Note: the PDK is modified. The flow below ran on IHP SG13G2 with a modified .lib file, in which the cells' delays, pin capacitances and power were randomly rescaled. The results are therefore not those of the original IHP SG13G2. The other PDK files (.lef, .gds, wire RC) are unchanged.

**src/rtl/serial_parallel.sv**
```systemverilog
// rtl/serial_parallel.sv - MSB-first serial-to-byte deserialiser with comma alignment and lock
// Optional feature macro: SERIAL_PARALLEL_IDLE_CNT_EN adds the saturating idle_cnt output.
module serial_parallel #(
  parameter logic [7:0] IDLE_CHAR  = 8'hBC,
  parameter int         LOCK_COUNT = 4
) (
  input  logic       clk_32f,
  input  logic       reset,
  input  logic       data_in,
  output logic [7:0] data_out,
  output logic       valid_out,
  output logic       active
`ifdef SERIAL_PARALLEL_IDLE_CNT_EN
  ,
  output logic [7:0] idle_cnt
`endif
);

  typedef enum logic [1:0] {
    SEARCH = 2'd0,
    ALIGN  = 2'd1,
    LOCKED = 2'd2
  } state_t;

  // bc_cnt value on which the next aligned idle completes lock
  localparam logic [3:0] LOCK_LAST = 4'(LOCK_COUNT - 1);

  state_t     state;
  logic [7:0] shift_q;
  logic [2:0] bit_cnt;
  logic [3:0] bc_cnt;

  logic [7:0] next_byte;
  logic       is_idle;
  logic       byte_done;

  // The byte formed by the bit arriving on this edge plus the seven before it
  assign next_byte = {shift_q[6:0], data_in};
  assign is_idle   = (next_byte == IDLE_CHAR);
  assign byte_done = (bit_cnt == 3'd7);

  // Free-running history of the last eight received bits
  always_ff @(posedge clk_32f or posedge reset) begin
    if (reset) begin
      shift_q <= 8'h00;
    end else begin
      shift_q <= next_byte;
    end
  end

  // Alignment FSM: slide bit by bit until a comma, confirm on byte boundaries, then deliver data
  always_ff @(posedge clk_32f or posedge reset) begin
    if (reset) begin
      state     <= SEARCH;
      bit_cnt   <= 3'd0;
      bc_cnt    <= 4'd0;
      data_out  <= 8'h00;
      valid_out <= 1'b0;
      active    <= 1'b0;
    end else begin
      valid_out <= 1'b0;
      bit_cnt   <= bit_cnt + 3'd1;
      case (state)
        SEARCH: begin
          // The comma just seen ends a byte, so the next bit is a byte MSB
          if (is_idle) begin
            state   <= ALIGN;
            bit_cnt <= 3'd0;
            bc_cnt  <= 4'd1;
          end
        end
        ALIGN: begin
          if (byte_done) begin
            if (is_idle) begin
              bc_cnt <= bc_cnt + 4'd1;
              if (bc_cnt == LOCK_LAST) begin
                state  <= LOCKED;
                active <= 1'b1;
              end
            end else begin
              // Misaligned guess: resume sliding from the following bit
              state  <= SEARCH;
              bc_cnt <= 4'd0;
            end
          end
        end
        LOCKED: begin
          // Idle bytes are absorbed; only payload bytes are published
          if (byte_done && !is_idle) begin
            data_out  <= next_byte;
            valid_out <= 1'b1;
          end
        end
        default: begin
          state <= SEARCH;
        end
      endcase
    end
  end

`ifdef SERIAL_PARALLEL_IDLE_CNT_EN
  // Count idle bytes received after lock, saturating so the count never wraps
  always_ff @(posedge clk_32f or posedge reset) begin
    if (reset) begin
      idle_cnt <= 8'h00;
    end else if (state == LOCKED && byte_done && is_idle && idle_cnt != 8'hFF) begin
      idle_cnt <= idle_cnt + 8'h01;
    end
  end
`endif

endmodule
```
**config.mk**
```make
export PLATFORM = ihp-sg13g2
export DESIGN_NAME = serial_parallel
export DESIGN_NICKNAME = d
export VERILOG_FILES = /design/src/rtl/serial_parallel.sv
export SDC_FILE = /design/constraint.sdc
export NUM_CORES = 1
export LEC_CHECK = 0
export ABC_CLOCK_PERIOD_IN_PS = 1300
export BUFFER_PORTS_ARGS = -buffer_cell sg13g2_buf_4
export CORE_MARGIN = 22
export CORE_UTILIZATION = 45
export CTS_CLUSTER_DIAMETER = 150
export DETAILED_ROUTE_END_ITERATION = 6
export GPL_TIMING_DRIVEN = 1
export LIB_FILES = /design/modified/sg13g2_stdcell_typ_1p20V_25C.lib
export PLACE_DENSITY = 0.73
export SETUP_SLACK_MARGIN = 0.15
export SYNTH_ARGS = -nofsm -noshare
export SYNTH_HDL_FRONTEND = slang
export SYNTH_SLANG_ARGS = --single-unit
```
**constraint.sdc**
```tcl
create_clock -name clk_32f -period 1.3 [get_ports clk_32f]
set_input_delay 0.39 -clock clk_32f [delete_from_list [all_inputs] [get_ports clk_32f]]
set_output_delay 0.39 -clock clk_32f [all_outputs]
set_load 0.05 [all_outputs]
```
**ihp-sg13g2_excerpts/config.mk**
```make
# Excerpt of ihp-sg13g2/config.mk
# The design's config.mk overrides what is set with ?=.
export DONT_USE_CELLS += \
sg13g2_lgcp_1 \
sg13g2_sighold \
sg13g2_slgcp_1 \
sg13g2_dfrbp_2
export MIN_ROUTING_LAYER    ?= Metal2
export MAX_ROUTING_LAYER    ?= Metal5
```
**ihp-sg13g2_excerpts/tech.lef**
```lef
# Excerpt of ihp-sg13g2/lef/sg13g2_tech.lef
LAYER Metal2
  TYPE ROUTING ;
  DIRECTION VERTICAL ;
  PITCH 0.48 ;
  WIDTH 0.20 ;
END Metal2
LAYER Metal3
  TYPE ROUTING ;
  DIRECTION HORIZONTAL ;
  PITCH 0.42 ;
  WIDTH 0.20 ;
END Metal3
LAYER Metal4
  TYPE ROUTING ;
  DIRECTION VERTICAL ;
  PITCH 0.48 ;
  WIDTH 0.20 ;
END Metal4
LAYER Metal5
  TYPE ROUTING ;
  DIRECTION HORIZONTAL ;
  PITCH 0.42 ;
  WIDTH 0.20 ;
END Metal5
# Excerpt of ihp-sg13g2/lef/sg13g2_stdcell.lef
SITE CoreSite
  CLASS CORE ;
  SIZE 0.48 BY 3.78 ;
END CoreSite
```
**ihp-sg13g2_excerpts/setRC.tcl**
```tcl
# Excerpt of ihp-sg13g2/setRC.tcl
# Resistance in kohm and capacitance in pF, per um of wire. Final timing uses extracted values instead.
set_layer_rc -layer Metal2 -resistance 2.53519E-03 -capacitance 1.69121E-04
set_layer_rc -layer Metal3 -resistance 1.54329E-03 -capacitance 1.82832E-04
set_layer_rc -layer Metal4 -resistance 6.31424E-04 -capacitance 1.66454E-04
set_layer_rc -layer Metal5 -resistance 6.84051E-04 -capacitance 8.57431E-05
set_wire_rc -signal -resistance 2.07259E-03 -capacitance 1.73072E-04
set_wire_rc -clock -resistance 2.48603E-03 -capacitance 1.44812E-04
```
**ihp-sg13g2_excerpts/modified/cells.lib**
```liberty
/* Modified .lib (not the original IHP SG13G2 values) */
/* An excerpt, not the whole library; the values are the modified ones that the flow read. It holds,
   for a selection of cell families, the type with the most instances after synthesis of the first
   run. It also covers part of the worst setup path after layout of the first run. Delay tables are
   given for some arcs of that path, cut to the rows and columns near its slews and loads. Where
   several tables fit an arc's edges, the slowest sets its delay; tables that set no delay on this
   path are left out. Further tables are examples, with their first few index points only.
   Everything else is left out. */
/* /design/modified/sg13g2_stdcell_typ_1p20V_25C.lib (modified) */
library (sg13g2_stdcell_typ_1p20V_25C) {
  delay_model : table_lookup;
  capacitive_load_unit (1,pf);
  leakage_power_unit : "1pW";
  time_unit : "1ns";
  voltage_unit : "1V";
  input_threshold_pct_fall : 50;
  input_threshold_pct_rise : 50;
  nom_voltage : 1.2;
  output_threshold_pct_fall : 50;
  output_threshold_pct_rise : 50;
  slew_lower_threshold_pct_fall : 20;
  slew_lower_threshold_pct_rise : 20;
  slew_upper_threshold_pct_fall : 80;
  slew_upper_threshold_pct_rise : 80;
  power_lut_template (POWER_7x7ds1) {
    variable_1 : input_transition_time;
    variable_2 : total_output_net_capacitance;
  }
  lu_table_template (TIMING_DELAY_7x7ds1) {
    variable_1 : input_net_transition;
    variable_2 : total_output_net_capacitance;
  }
  power_lut_template (passive_POWER_7x1ds1) {
    variable_1 : input_transition_time;
  }
  cell (sg13g2_a22oi_1) {
    area : 10.8486;
    cell_leakage_power : 130.533;
    pin (Y) {
      direction : "output";
      function : "!((A1*A2)+(B1*B2))";
      max_capacitance : 0.3;
      timing () {
        related_pin : "B2";
        timing_sense : negative_unate;
        timing_type : combinational;
        when : "(A1 * !A2)";
        cell_fall (TIMING_DELAY_7x7ds1) {
          index_1 ("0.0186, 0.0966");
          index_2 ("0.001, 0.0234, 0.039");
          values ( \
            "0.0411772, 0.152925, 0.229119", \
            "0.0712219, 0.202799, 0.279817" \
          );
        }
      }
    }
    pin (A1) {
      direction : "input";
      capacitance : 0.0030105;
    }
    pin (A2) {
      direction : "input";
      capacitance : 0.00300282;
    }
    pin (B1) {
      direction : "input";
      capacitance : 0.00294673;
    }
    pin (B2) {
      direction : "input";
      capacitance : 0.00292493;
    }
  }
  cell (sg13g2_and2_1) {
    area : 9.072;
    cell_leakage_power : 136.234;
    pin (X) {
      direction : "output";
      function : "(A*B)";
      max_capacitance : 0.3;
      timing () {
        related_pin : "A";
        timing_sense : positive_unate;
        timing_type : combinational;
        cell_rise (TIMING_DELAY_7x7ds1) {
          index_1 ("0.0186, 0.0966, 0.174");
          index_2 ("0.001, 0.0234");
          values ( \
            "0.0583418, 0.118872", \
            "0.0866687, 0.148056", \
            "0.105258, 0.167372" \
          );
        }
      }
    }
    pin (A) {
      direction : "input";
      capacitance : 0.00241543;
    }
    pin (B) {
      direction : "input";
      capacitance : 0.00240931;
    }
  }
  cell (sg13g2_buf_2) {
    area : 9.072;
    pin (X) {
      direction : "output";
      function : "A";
      max_capacitance : 0.6;
      timing () {
        related_pin : "A";
        timing_sense : positive_unate;
        timing_type : combinational;
        cell_fall (TIMING_DELAY_7x7ds1) {
          index_1 ("0.0966, 0.174");
          index_2 ("0.001, 0.0468, 0.078");
          values ( \
            "0.0885691, 0.145736, 0.177789", \
            "0.110276, 0.169175, 0.201368" \
          );
        }
      }
    }
    pin (A) {
      direction : "input";
      capacitance : 0.00343123;
    }
  }
  cell (sg13g2_buf_4) {
    area : 14.5152;
    cell_leakage_power : 310.366;
    pin (X) {
      direction : "output";
      function : "A";
      max_capacitance : 1.2;
    }
    pin (A) {
      direction : "input";
      capacitance : 0.00484982;
    }
  }
  cell (sg13g2_dfrbpq_1) {
    area : 48.9888;
    cell_leakage_power : 474.78;
    pin (Q) {
      direction : "output";
      function : "IQ";
      max_capacitance : 0.3;
      timing () {
        related_pin : "CLK";
        timing_sense : non_unate;
        timing_type : rising_edge;
        cell_rise (TIMING_DELAY_7x7ds1) {
          index_1 ("0.0186, 0.0966, 0.174");
          index_2 ("0.001, 0.0234, 0.039");
          values ( \
            "0.137555, 0.194969, 0.233087", \
            "0.170617, 0.228538, 0.266758", \
            "0.193206, 0.25102, 0.28923" \
          );
        }
      }
    }
    pin (CLK) {
      direction : "input";
      capacitance : 0.00296356;
      internal_power () {
        rise_power (passive_POWER_7x1ds1) {
          index_1 ("0.0186, 0.0966, 0.174");
          values ( \
            "0.0102735, 0.00991427, 0.00993882" \
          );
        }
      }
    }
    pin (D) {
      direction : "input";
      capacitance : 0.00151899;
    }
    pin (RESET_B) {
      direction : "input";
      capacitance : 0.00544273;
    }
    ff (IQ,IQN) {
      clear : "RESET_B'";
      clocked_on : "CLK";
      next_state : "D";
    }
  }
  cell (sg13g2_inv_1) {
    area : 5.4432;
    cell_leakage_power : 81.9042;
    pin (Y) {
      direction : "output";
      function : "!(A)";
      max_capacitance : 0.3;
      timing () {
        related_pin : "A";
        timing_sense : negative_unate;
        timing_type : combinational;
        cell_rise (TIMING_DELAY_7x7ds1) {
          index_1 ("0.0186, 0.0966, 0.174");
          index_2 ("0.001, 0.0234");
          values ( \
            "0.0172743, 0.0713134", \
            "0.0334601, 0.106998", \
            "0.0415458, 0.135265" \
          );
        }
      }
    }
    pin (A) {
      direction : "input";
      capacitance : 0.0028101;
    }
  }
  cell (sg13g2_mux2_1) {
    area : 18.144;
    cell_leakage_power : 165.047;
    pin (X) {
      direction : "output";
      function : "(!S*A0)+(S*A1)";
      max_capacitance : 0.3;
      timing () {
        related_pin : "A0";
        timing_sense : positive_unate;
        timing_type : combinational;
        cell_rise (TIMING_DELAY_7x7ds1) {
          index_1 ("0.0186, 0.0966");
          index_2 ("0.001, 0.0234");
          values ( \
            "0.0785401, 0.148746", \
            "0.113845, 0.184382" \
          );
        }
      }
      internal_power () {
        related_pin : "S";
        rise_power (POWER_7x7ds1) {
          index_1 ("0.0186, 0.0966, 0.174");
          index_2 ("0.001, 0.0234");
          values ( \
            "0.00998445, 0.0104031", \
            "0.00988397, 0.0102814", \
            "0.00984965, 0.0101692" \
          );
        }
      }
    }
    pin (A0) {
      direction : "input";
      capacitance : 0.00305861;
    }
    pin (A1) {
      direction : "input";
      capacitance : 0.00317307;
    }
    pin (S) {
      direction : "input";
      capacitance : 0.00555534;
    }
  }
  cell (sg13g2_nand3_1) {
    area : 9.072;
    cell_leakage_power : 85.4411;
    pin (Y) {
      direction : "output";
      function : "!(A*B*C)";
      max_capacitance : 0.3;
    }
    pin (A) {
      direction : "input";
      capacitance : 0.00316775;
    }
    pin (B) {
      direction : "input";
      capacitance : 0.00331044;
    }
    pin (C) {
      direction : "input";
      capacitance : 0.00327709;
    }
  }
  cell (sg13g2_nand4_1) {
    area : 10.8864;
    pin (Y) {
      direction : "output";
      function : "!(A*B*C*D)";
      max_capacitance : 0.3;
      timing () {
        related_pin : "D";
        timing_sense : negative_unate;
        timing_type : combinational;
        cell_fall (TIMING_DELAY_7x7ds1) {
          index_1 ("0.0186, 0.0966, 0.174");
          index_2 ("0.001, 0.0234");
          values ( \
            "0.102036, 0.320895", \
            "0.133817, 0.356682", \
            "0.155595, 0.385526" \
          );
        }
      }
    }
    pin (A) {
      direction : "input";
      capacitance : 0.00315813;
    }
    pin (B) {
      direction : "input";
      capacitance : 0.00331137;
    }
    pin (C) {
      direction : "input";
      capacitance : 0.00333198;
    }
    pin (D) {
      direction : "input";
      capacitance : 0.00329927;
    }
  }
  cell (sg13g2_nor2b_1) {
    area : 9.072;
    cell_leakage_power : 161.52;
    pin (Y) {
      direction : "output";
      function : "!(A+!B_N)";
      max_capacitance : 0.3;
    }
    pin (A) {
      direction : "input";
      capacitance : 0.00312812;
    }
    pin (B_N) {
      direction : "input";
      capacitance : 0.00242455;
    }
  }
  cell (sg13g2_nor2b_2) {
    area : 12.7008;
    pin (Y) {
      direction : "output";
      function : "!(A+!B_N)";
      max_capacitance : 0.6;
      timing () {
        related_pin : "A";
        timing_sense : negative_unate;
        timing_type : combinational;
        cell_rise (TIMING_DELAY_7x7ds1) {
          index_1 ("0.0186, 0.0966");
          index_2 ("0.001, 0.0468");
          values ( \
            "0.0301075, 0.16358", \
            "0.0502792, 0.198198" \
          );
        }
      }
    }
    pin (A) {
      direction : "input";
      capacitance : 0.00606867;
    }
    pin (B_N) {
      direction : "input";
      capacitance : 0.0028681;
    }
  }
  cell (sg13g2_o21ai_1) {
    area : 9.072;
    cell_leakage_power : 94.98;
    pin (Y) {
      direction : "output";
      function : "!((A1+A2)*B1)";
      max_capacitance : 0.3;
      timing () {
        related_pin : "A1";
        timing_sense : negative_unate;
        timing_type : combinational;
        cell_rise (TIMING_DELAY_7x7ds1) {
          index_1 ("0.0186, 0.0966");
          index_2 ("0.001, 0.0234, 0.039");
          values ( \
            "0.0695152, 0.232572, 0.344223", \
            "0.0991622, 0.266273, 0.378219" \
          );
        }
      }
      internal_power () {
        related_pin : "B1";
        rise_power (POWER_7x7ds1) {
          index_1 ("0.0186, 0.0966, 0.174");
          index_2 ("0.001, 0.0234");
          values ( \
            "0.00158805, 0.00206962", \
            "0.00144423, 0.0018483", \
            "0.00158327, 0.00171265" \
          );
        }
      }
    }
    pin (A1) {
      direction : "input";
      capacitance : 0.00310183;
    }
    pin (A2) {
      direction : "input";
      capacitance : 0.00307335;
    }
    pin (B1) {
      direction : "input";
      capacitance : 0.00295286;
    }
  }
  cell (sg13g2_or2_1) {
    area : 9.072;
    cell_leakage_power : 104.554;
    pin (X) {
      direction : "output";
      function : "(A+B)";
      max_capacitance : 0.3;
      timing () {
        related_pin : "A";
        timing_sense : positive_unate;
        timing_type : combinational;
        cell_rise (TIMING_DELAY_7x7ds1) {
          index_1 ("0.0186, 0.0966");
          index_2 ("0.001, 0.0234");
          values ( \
            "0.071022, 0.15415", \
            "0.117848, 0.201635" \
          );
        }
      }
    }
    pin (A) {
      direction : "input";
      capacitance : 0.00246875;
    }
    pin (B) {
      direction : "input";
      capacitance : 0.00229712;
    }
  }
  cell (sg13g2_xnor2_1) {
    area : 14.5152;
    cell_leakage_power : 140.232;
    pin (Y) {
      direction : "output";
      function : "!(A^B)";
      max_capacitance : 0.3;
      timing () {
        related_pin : "A";
        timing_sense : non_unate;
        timing_type : combinational;
        cell_rise (TIMING_DELAY_7x7ds1) {
          index_1 ("0.0186, 0.0966, 0.174");
          index_2 ("0.001, 0.0234");
          values ( \
            "0.0658193, 0.225562", \
            "0.0991447, 0.264485", \
            "0.119847, 0.298104" \
          );
        }
      }
    }
    pin (A) {
      direction : "input";
      capacitance : 0.00736454;
    }
    pin (B) {
      direction : "input";
      capacitance : 0.00666569;
    }
  }
}
```
# results with the modified .lib
======== Word-level counts from Yosys, hierarchy flattened ========
Cells that the tools add are included.
storage, ports and cells
  bits in registers ....................... 26
  output and inout port bits .............. 10
cells by class
  add/sub/neg operators ................... 2
  equality and inequality tests ........... 8
  mux-type cells .......................... 13
  bitwise operators ....................... 1
  reductions and logical operators ........ 8
operator list
  kind                                                                    number
  4-bit two-way mux                                                       3
  8-bit equality test (second input constant)                             1
  2-bit two-way mux                                                       4
  4-bit one-hot mux with 2 select lines                                   1
  4-bit AND reduction                                                     2
  3-bit two-way mux                                                       2
  2-bit one-hot mux with 3 select lines                                   1
  4-bit by 1-bit adder with 4-bit output (second input constant)          1
  4-bit by 2-bit equality test with 1-bit output (second input constant)  1
  2-bit != test (second input constant)                                   2
  3-bit by 1-bit adder with 3-bit output (second input constant)          1
  3-bit equality test (second input constant)                             1
  3-bit != test (second input constant)                                   1
  3-bit AND reduction                                                     1
  2-bit by 1-bit equality test with 1-bit output (second input constant)  1
  2-bit equality test (second input constant)                             1
  2-bit zero test                                                         1
  1-bit two-way mux                                                       2
  2-bit AND reduction                                                     1
  2-bit nonzero test                                                      1
  1-bit logical AND                                                       1
  1-bit zero test                                                         1
  1-bit inverter                                                          1

======== Logic depth before layout (Yosys ltp) ========
Gate-level depths: netlist of the first run.
  depth after elaboration ................. 5
  gate-level depth with buffers ........... 6

======== Worst setup path before layout of the first run ========
Ideal clock, no wire load.
  kind .................................... input to register
  start ................................... input data_in
  end ..................................... register data_out[4]
  library setup time ...................... 0.109 ns
  arrival time ............................ 1.031 ns
  data required time ...................... 1.191 ns
  path slack .............................. 0.160 ns
  stages .................................. 6
  path buffers ............................ 2
  cells stage by stage .................... nor2b_2 -> nand4_1 -> buf_4 -> nand3_1 -> buf_4 -> mux2_2
on the way
  cells in the longest elaborated chain, start to end .. 4
RTL lines
  item                                  RTL line  text
  start: declaration                    9         input logic data_in,
  8-bit equality test                   39        assign is_idle = (next_byte == IDLE_CHAR);
  1-bit zero test                       89        if (byte_done && !is_idle) begin
  1-bit logical AND                     89
  2-bit AND reduction (no source line)  n/a
  end signal: assignment                90        data_out <= next_byte;
  end: declaration                      10        output logic [7:0] data_out,
No other way between the ends.
A chain may end at the register's enable or synchronous reset.

======== Final worst setup path of the first run ========
  start ................................... input data_in
  end ..................................... register bc_cnt[2]
on the way
  cells in the longest elaborated chain, start to end .. 4
  elaborated cells between the ends (all ways) .. 6
  those cells by class .................... eq/ne: 2; mux: 3; reduce/logical: 1
RTL lines
  item                                   RTL line  text
  8-bit equality test *                  39
  4-bit two-way mux                      74        if (is_idle) begin
  4-bit two-way mux                      73        if (byte_done) begin
  4-bit one-hot mux with 2 select lines  63        case (state)
  end signal: assignment                 75        bc_cnt <= bc_cnt + 4'd1;
  end: declaration                       31        logic [3:0] bc_cnt;
Mark *: on every way between the ends. The rest lies on a longest branch, timed or not. The select of a mux whose other input is x is not followed.

======== The excerpt's cells in the synthesized netlist of the first run ========
instances and area
  library cell                   number  total area (um^2)
  dfrbpq_1                       26      1,273.7
  o21ai_1                        9       81.6
  mux2_1                         7       127.0
  inv_1                          6       32.7
  nor2b_1                        5       45.4
  a22oi_1                        4       43.4
  and2_1                         3       27.2
  nand3_1                        3       27.2
  buf_4                          2       29.0
  nor2b_2                        2       25.4
  or2_1                          2       18.1
  xnor2_1                        1       14.5
  nand4_1                        1       10.9
  types not in the excerpt (12)  19      196.0
  all cells                      90      1,952.1

======== Worst setup path after layout of the first run, arc by arc ========
With extracted wires. A load is pins plus wire; the timer also models wire resistance, so a delay can differ from the table's value at that load.
launch
  kind .................................... input to register
  input arrival ........................... 0.3900 ns
arc by arc
  library cell  timing arc  edge in and out  wire delay to the input (ns)  input slew (ns)  fanout  load capacitance (pF)  cell delay (ns)  arrival at the output (ns)
  buf_4         A -> X      fall -> fall     0.0001                        0.0002           3       0.0144                 0.0572           0.4473
  nor2b_2       A -> Y      fall -> rise     0.0002                        0.0227           1       0.0045                 0.0413           0.4887
  nand4_1       D -> Y      rise -> fall     0.0000                        0.0363           2       0.0084                 0.1815           0.6702
  buf_2         A -> X      fall -> fall     0.0001                        0.1546           7       0.0307                 0.1425           0.8128
  buf_1         A -> X      fall -> fall     0.0004                        0.0562           2       0.0080                 0.0782           0.8915
  o21ai_1       A2 -> Y     fall -> rise     0.0001                        0.0315           1       0.0046                 0.0925           0.9841
  a22oi_1       B2 -> Y     rise -> fall     0.0000                        0.0847           1       0.0036                 0.0819           1.0660
  o21ai_1       A1 -> Y     fall -> rise     0.0000                        0.0717           1       0.0023                 0.0992           1.1652
end of the path
  arrival time ............................ 1.1652 ns
  data required time ...................... 1.3755 ns
  path slack .............................. 0.2102 ns

# results with the modified .lib
==> flow_summary_export.csv, run 1 <==
group,metric,value,unit
run_status,run_status,"completed",
drt,postRouteWirelength,2.632,mm
critical_path,timing.critical_path.cells,"buf_4 > nor2b_2 > nand4_1 > buf_2 > buf_1 > o21ai_1 > a22oi_1 > o21ai_1",
synth,synthTopCellsByCount,"26 x sg13g2_dfrbpq_1, 9 x sg13g2_o21ai_1, 7 x sg13g2_mux2_1",
clock_tree,worst_skew_pair.late_latency,0.19,ns
placed_design,preCtsSetupSlack,-0.01962,ns
critical_path,critPathMostFrequentCell,"sg13g2_o21ai_1",
placed_design,portBuffers,12,
synth,syn-mean-instance-area,21.69,sq um
layout,syn_to_final_growth,14.22,%
critical_path,crit_path_end_kind,"flip-flop",
layout,n_antenna_cell,0,
synth,synthDominantCellAreaShare,0.6525,
placed_design,placed_cell_area,2143,sq um
sta,grt_setup_unrepaired,"yes",
sta,max_clock_freq,917.6,MHz
grt,grt_pass1_vias,745,
synth,synthesis.instances,90,
placed_design,finalWeightedCongestion,0.4926,
floorplan,core_region_area,4226,sq um
synth,flip_flop_and_latch_count_after_synthesis,26,
sta,hold_viol,0,
flow_run,cap_viol_max_count,0,
floorplan,placement_rows,17,
sta,number_of_max_fanout_violations_in_the_final_report,0,
critical_path,timing.critical_path.fanout_max,7,
grt,grt_first_pass_wirelength,4.500,mm
sta,final.period_utilization,0.8383,
drt,dr_wl_metal4,60,um
synth,yosys_most_used_dff,"sg13g2_dfrbpq_1",
grt,global_route.usage.total,0.03443,
grt,overflow,0,
drt,first_iter_violations,24,
synth,yosysSeqAreaShare,0.6525,
clock_tree,cts_tree,"done",
power_and_ir_drop,fin_total_pwr,1.407,mW
layout,post_route_cells_drive_above_1_share,0.2609,
worst_hold_path,worstHoldPathType,"reg2reg",
clock_tree,cts.htree.levels,2,
sta,tightest_slew,0.2151,ns
floorplan,die_x,109.9,um
sta,setup_viol,0,
sta,max-slew-margin-rel,0.9142,
synth,synth.net_count,93,
clock_tree,ctsLongestPathBuffers,2,
synth,synthesis.yosys.warnings,1,
power_and_ir_drop,power_per_cell_area,631.1,nW/um^2
clock_tree,clock_tree.root_cell,"sg13g2_buf_2",
clock_tree,clk_pin_slew_worst_setup_hold_paths,0.07,ns
clock_tree,clock-sinks,26,
drt,metal3RoutedLength,1.211,mm
floorplan,initial_utilization,0.4620,
sta,clock-skew-final,0.007447,ns
drt,route.layer.metal2.wl,1.360,mm
drt,count_of_unresolved_drc_violations_after_routing,0,
drt,first_pass_iteration_count_of_the_detailed_router,4,
layout,finish.net_count,118,
synth,yosys.cell_count.top_type,"sg13g2_dfrbpq_1",
layout,fin_cells,115,
sta,tns,0,ns
critical_path,ws_path_type,"in2reg",
critical_path,max_stage_delay,0.18,ns
grt,initial_antenna_violation_count,0,
drt,antenna_left,0,
critical_path,cpMaxStageDelayCell,"sg13g2_nand4_1",
drt,detail_route.vias_per_cell,6.096,
sta,post-route-worst-setup-slack,0.2102,ns
critical_path,timing.critical_path.from_type,"input port",
drt,vias,701,
floorplan,die_height,109.9,um
drt,wl_per_cell,22.89,um
clock_tree,cts-buffers-inserted,5,
synth,post_synth_instance_area,1952,sq um
sta,period_minus_slack,1.090,ns
placed_design,place_hpwl,1.999,mm
floorplan,die_area,12070,sq um
layout,final_design_area_no_fill,2230,sq um
floorplan,ios,13,
grt,grt_start_max_net_pins,9,
synth,netlist.top_cell.by_area,"sg13g2_dfrbpq_1",
synth,post_synth_main_area_contributors,"sg13g2_dfrbpq_1 65%, sg13g2_mux2_1 6.5%, sg13g2_o21ai_1 4.2%",
critical_path,critical_path_arrival,1.17,ns
layout,filler_cell_count,226,
floorplan,taps,0,
placed_design,placedCellCount,106,
sta,final_max_slew_viol_count,0,
power_and_ir_drop,total_leakage_power,104.2,nW
critical_path,critical_path_required,1.38,ns
power_and_ir_drop,peakVddDrop,4583,uV
synth,yosys.cell_types.count,25,
## worst max-delay path, delay by kind of cell
family	cells	cell delay (ns)
AND/OR/NAND/NOR	2	0.22
AO/OA/AOI/OAI	3	0.27
buffers and inverters	3	0.28
## registers in the layout, indices dropped and copies added (netlist names)
register   flops
bc_cnt         4
bit_cnt        3
shift_q        7
state          2
data_out       8
valid_out      1
active         1
## metrics by stage
| step | util | hold slack [ns] |
|---|---|---|
| final | 0.5277 | 0.1946 |
| after global routing | 0.5277 | 0.2065 |
| after CTS | 0.5213 | 0.2007 |
| after detailed placement | 0.5071 | 0.1855 |
| after global placement | 0.5071 | 0.1828 |
| after floorplan | - | 0.1766 |
## worst paths after layout
kind	end	cells after the start	slack [ns]	start
worst max-delay path	bc_cnt[2]	8	0.21	data_in
worst min-delay path	shift_q[5]	0	0.19	shift_q[4]
worst max register to register	bc_cnt[2]	7	0.24	shift_q[3]
worst min register to register	shift_q[5]	0	0.19	shift_q[4]
max in group asynchronous	bc_cnt[1]	3	0.55	reset
min in group asynchronous	shift_q[5]	2	0.47	reset
## report_power, final
group	total, mW	switching, mW	internal (mW)
clock network	0.228	0.163	0.0644
registers	1.10	0.0416	1.06
logic	0.0753	0.0407	0.0346
## layer usage
metal | track usage | vias to the layer above | share of wire
Metal1 | - | 374 | -
Metal2 | 0.08782 | 313 | 0.52
Metal3 | 0.05421 | 14 | 0.46
Metal4 | 0 | 0 | 0.023
Metal5 | 0 | - | 0
## logic make-up after synthesis
logic type,Yosys count,synth area share
AND/OR/NAND/NOR,30,0.1487
flip-flops,26,0.6525
AO/OA/AOI/OAI,15,0.07335
buffers and inverters,9,0.03532
multiplexers,8,0.07528
XOR/XNOR,2,0.01487
## final cells by class
type / instances / area [sq um] / area share
Sequential cell: 26 / 1281 / 0.5745
Multi-Input combinational cell: 55 / 613.3 / 0.2750
Timing Repair Buffer: 21 / 243.1 / 0.1090
Clock buffer: 7 / 59.88 / 0.02685
Inverter: 6 / 32.66 / 0.01465
## layout by cell type, fill, tap and decap left out
cell	netlist	final
sg13g2_dfrbpq_1	26	22
sg13g2_mux2_1	7	7
sg13g2_o21ai_1	9	9
sg13g2_nor2b_1	5	4
sg13g2_or2_2	1	1
sg13g2_a21oi_1	2	2
sg13g2_and2_1	3	3
sg13g2_or2_1	2	2
sg13g2_buf_1	1	9
sg13g2_nor2b_2	2	3
sg13g2_and3_1	2	2
sg13g2_nor2_2	1	1
sg13g2_buf_2	0	7
sg13g2_a22oi_1	4	4
sg13g2_nand3_1	3	3
sg13g2_nand2_1	2	2
sg13g2_dfrbpq_2	0	4
sg13g2_nand4_1	1	1
sg13g2_nor3_1	1	1
sg13g2_nor3_2	1	1
sg13g2_inv_1	6	6
sg13g2_buf_4	2	12
sg13g2_mux2_2	1	1
sg13g2_xnor2_1	1	1
sg13g2_xor2_1	1	1
sg13g2_nor2_1	5	5
sg13g2_nand3b_1	1	1
## repair_timing
item | 4_1_cts | 5_1_grt
hold buffers | 0 | 0
endpoints found under the setup margin | 0 | 9
resized for setup | 0 | 6
setup buffers | 0 | 2
Note: power is estimated with default switching activity, not from simulation.
==> inputs of run 2 (changes only) <==
--- a/config.mk
+++ b/config.mk
@@ -5,7 +5,7 @@
 export SDC_FILE = /design/constraint.sdc
 export NUM_CORES = 1
 export LEC_CHECK = 0
-export ABC_CLOCK_PERIOD_IN_PS = 1300
+export ABC_CLOCK_PERIOD_IN_PS = 1000
 export BUFFER_PORTS_ARGS = -buffer_cell sg13g2_buf_4
 export CORE_MARGIN = 22
 export CORE_UTILIZATION = 45
@@ -13,7 +13,7 @@
 export DETAILED_ROUTE_END_ITERATION = 6
 export GPL_TIMING_DRIVEN = 1
 export LIB_FILES = /design/modified/sg13g2_stdcell_typ_1p20V_25C.lib
-export PLACE_DENSITY = 0.73
+export PLACE_DENSITY = 0.76
 export SETUP_SLACK_MARGIN = 0.15
 export SYNTH_ARGS = -nofsm -noshare
 export SYNTH_HDL_FRONTEND = slang
==> constraint.sdc (replaced) <==
create_clock -name clk_32f -period 1 [get_ports clk_32f]
set_input_delay 0.3 -clock clk_32f [delete_from_list [all_inputs] [get_ports clk_32f]]
set_output_delay 0.3 -clock clk_32f [all_outputs]
set_load 0.05 [all_outputs]
# results with the modified .lib
==> run 2 against run 1 <==
First-iteration DRC count is 42% higher; clock power rose by 35%; non-clock buffer count grew 6; critical path depth shrank 2; combinational power is 47% higher; cell count is 5.2% higher; highest routed layer unchanged; via count is 3.7% higher; the run now ends with setup timing unresolved; sequential power rose by 30%.
==> flow_summary_export.csv, run 2 (synthesis results as in run 1) <==
group,metric,value,unit
critical_path,timing.critical_path.cells,"nor2b_2 > nand4_1 > buf_2 > nor3_2 > a22oi_1 > o21ai_1",
clock_tree,worst_skew_pair.late_latency,0.19,ns
placed_design,place_hpwl,2.118,mm
placed_design,portBuffers,12,
placed_design,preCtsSetupSlack,-0.1539,ns
placed_design,finalWeightedCongestion,0.4959,
critical_path,crit_path_end_kind,"flip-flop",
run_status,violations_in_the_final_reports,"setup timing",
drt,vias,727,
sta,number_of_max_fanout_violations_in_the_final_report,0,
clock_tree,clk_pin_slew_worst_setup_hold_paths,0.07,ns
drt,detail_route.vias_per_cell,6.008,
critical_path,ws_path_type,"reg2reg",
sta,fin_worst_hold_slack,0.2140,ns
drt,dr_wl_metal4,69,um
floorplan,placement_rows,17,
critical_path,max_stage_delay,0.18,ns
layout,mostFrequentLayoutCells,"26 x sg13g2_dfrbpq_1, 14 x sg13g2_buf_1, 13 x sg13g2_buf_4, 9 x sg13g2_o21ai_1",
layout,n_antenna_cell,0,
sta,final_max_slew_viol_count,0,
layout,top_register,"data_out",
grt,grt_first_pass_wirelength,4.600,mm
clock_tree,cts-buffers-inserted,5,
critical_path,critical_path_arrival,1.11,ns
drt,route.layer.metal2.wl,1.585,mm
critical_path,timing.critical_path.from_type,"flip-flop",
layout,layout.core_utilization,0.5414,
critical_path,timing.critical_path.fanout_max,7,
sta,hold_viol,0,
floorplan,initial_utilization,0.4620,
sta,grt_setup_unrepaired,"yes",
layout,finish.net_count,124,
clock_tree,clock_tree.root_cell,"sg13g2_buf_2",
layout,filler_cell_count,230,
grt,grt_pass1_vias,741,
clock_tree,clock-sinks,26,
layout,final-seq-area,1274,sq um
drt,antenna_left,0,
layout,post_route_cells_drive_above_1_share,0.2645,
layout,largest_register_ff_count,8,
flow_run,cap_viol_max_count,0,
drt,first_iter_violations,34,
drt,first_pass_iteration_count_of_the_detailed_router,4,
critical_path,critical_path.top_delay_family,"simple AND/OR/NAND/NOR gates",
drt,count_of_unresolved_drc_violations_after_routing,0,
clock_tree,ctsLongestPathBuffers,2,
drt,metal3RoutedLength,1.200,mm
clock_tree,cts.htree.levels,2,
layout,mostFrequentLayoutCell,"sg13g2_dfrbpq_1",
layout,multi_input_comb_area,624.2,sq um
worst_hold_path,worstHoldPathType,"reg2reg",
run_status,run_status,"finished, violations left",
power_and_ir_drop,peakVddDrop,3456,uV
drt,wl_per_cell,23.60,um
grt,global_route.usage.total,0.03537,
sta,setup_viol,7,
sta,max-slew-margin-rel,0.9168,
sta,final.period_utilization,1.025,
clock_tree,cts_tree,"done",
floorplan,ios,13,
drt,postRouteWirelength,2.855,mm
critical_path,critical_path_required,1.09,ns
layout,syn_to_final_growth,17.19,%
floorplan,taps,0,
sta,max_clock_freq,975.4,MHz
floorplan,die_x,109.9,um
power_and_ir_drop,power_per_cell_area,806.9,nW/um^2
grt,grt_start_max_net_pins,9,
critical_path,worst-path-buf-inv,1,
power_and_ir_drop,total_leakage_power,102.4,nW
critical_path,cpMaxStageDelayCell,"sg13g2_dfrbpq_1",
sta,post-route-worst-setup-slack,-0.02526,ns
sta,tightest_slew,0.2085,ns
grt,overflow,0,
floorplan,core_region_area,4226,sq um
floorplan,die_height,109.9,um
grt,initial_antenna_violation_count,0,
layout,reg_top3,"data_out (8), shift_q (7), bc_cnt (4)",
power_and_ir_drop,fin_total_pwr,1.846,mW
sta,period_minus_slack,1.025,ns
floorplan,die_area,12070,sq um
sta,clock-skew-final,0.008889,ns
run 2: worst paths after layout:
kind | cells after the start | end | from | slack, ns
setup / recovery | 6 | bc_cnt[1] | shift_q[3] | -0.03
hold / removal | 0 | shift_q[6] | shift_q[5] | 0.21
setup reg to reg | 6 | bc_cnt[1] | shift_q[3] | -0.03
hold reg to reg | 0 | shift_q[6] | shift_q[5] | 0.21
max in group asynchronous | 3 | data_out[7] | reset | 0.43
min in group asynchronous | 2 | shift_q[0] | reset | 0.30
run 2: routing by layer:
layer	vias up	share of wire	global-route usage
Metal1	386	-	-
Metal2	327	0.56	0.09461
Metal3	14	0.42	0.05243
Metal4	0	0.024	0
Metal5	-	0	0
run 2: timing repair:
action / CTS / global route
setup endpoints to repair: 18 / 19
gates resized for setup: 3 / 3
hold buffers: 0 / 0
pin swaps: 2 / 5
setup buffers: 0 / 1
run 2: stage by stage:
step | std cells | TNS [ns] | instance area [sq um]
CTS | 120 | -0.2133 | 2272
detailed placement | 113 | -1.898 | 2203
finish | 121 | -0.09017 | 2288
global route | 121 | -1.678 | 2288
global placement | 113 | -1.435 | 2203
floorplan | 90 | -0.01694 | 1954
run 2: layout make-up:
type	instances	share of cell area
inverters	6	0.01586
flip-flops and latches	26	0.5567
clock buffers	7	0.02617
multi-input cells	55	0.2728
repair buffers	27	0.1285
run 2: where the power goes:
group | switching [mW] | internal, mW
clock network | 0.223 | 0.0838
registers | 0.0519 | 1.38
logic | 0.0597 | 0.0508
run 2: worst register-to-register path, stage delays in order, from the launching register on:
cell and delay, ns:
sg13g2_dfrbpq_1 0.18, sg13g2_nor2b_2 0.10, sg13g2_nand4_1 0.17, sg13g2_buf_2 0.14, sg13g2_nor3_2 0.11, sg13g2_a22oi_1 0.12
sg13g2_o21ai_1 0.10
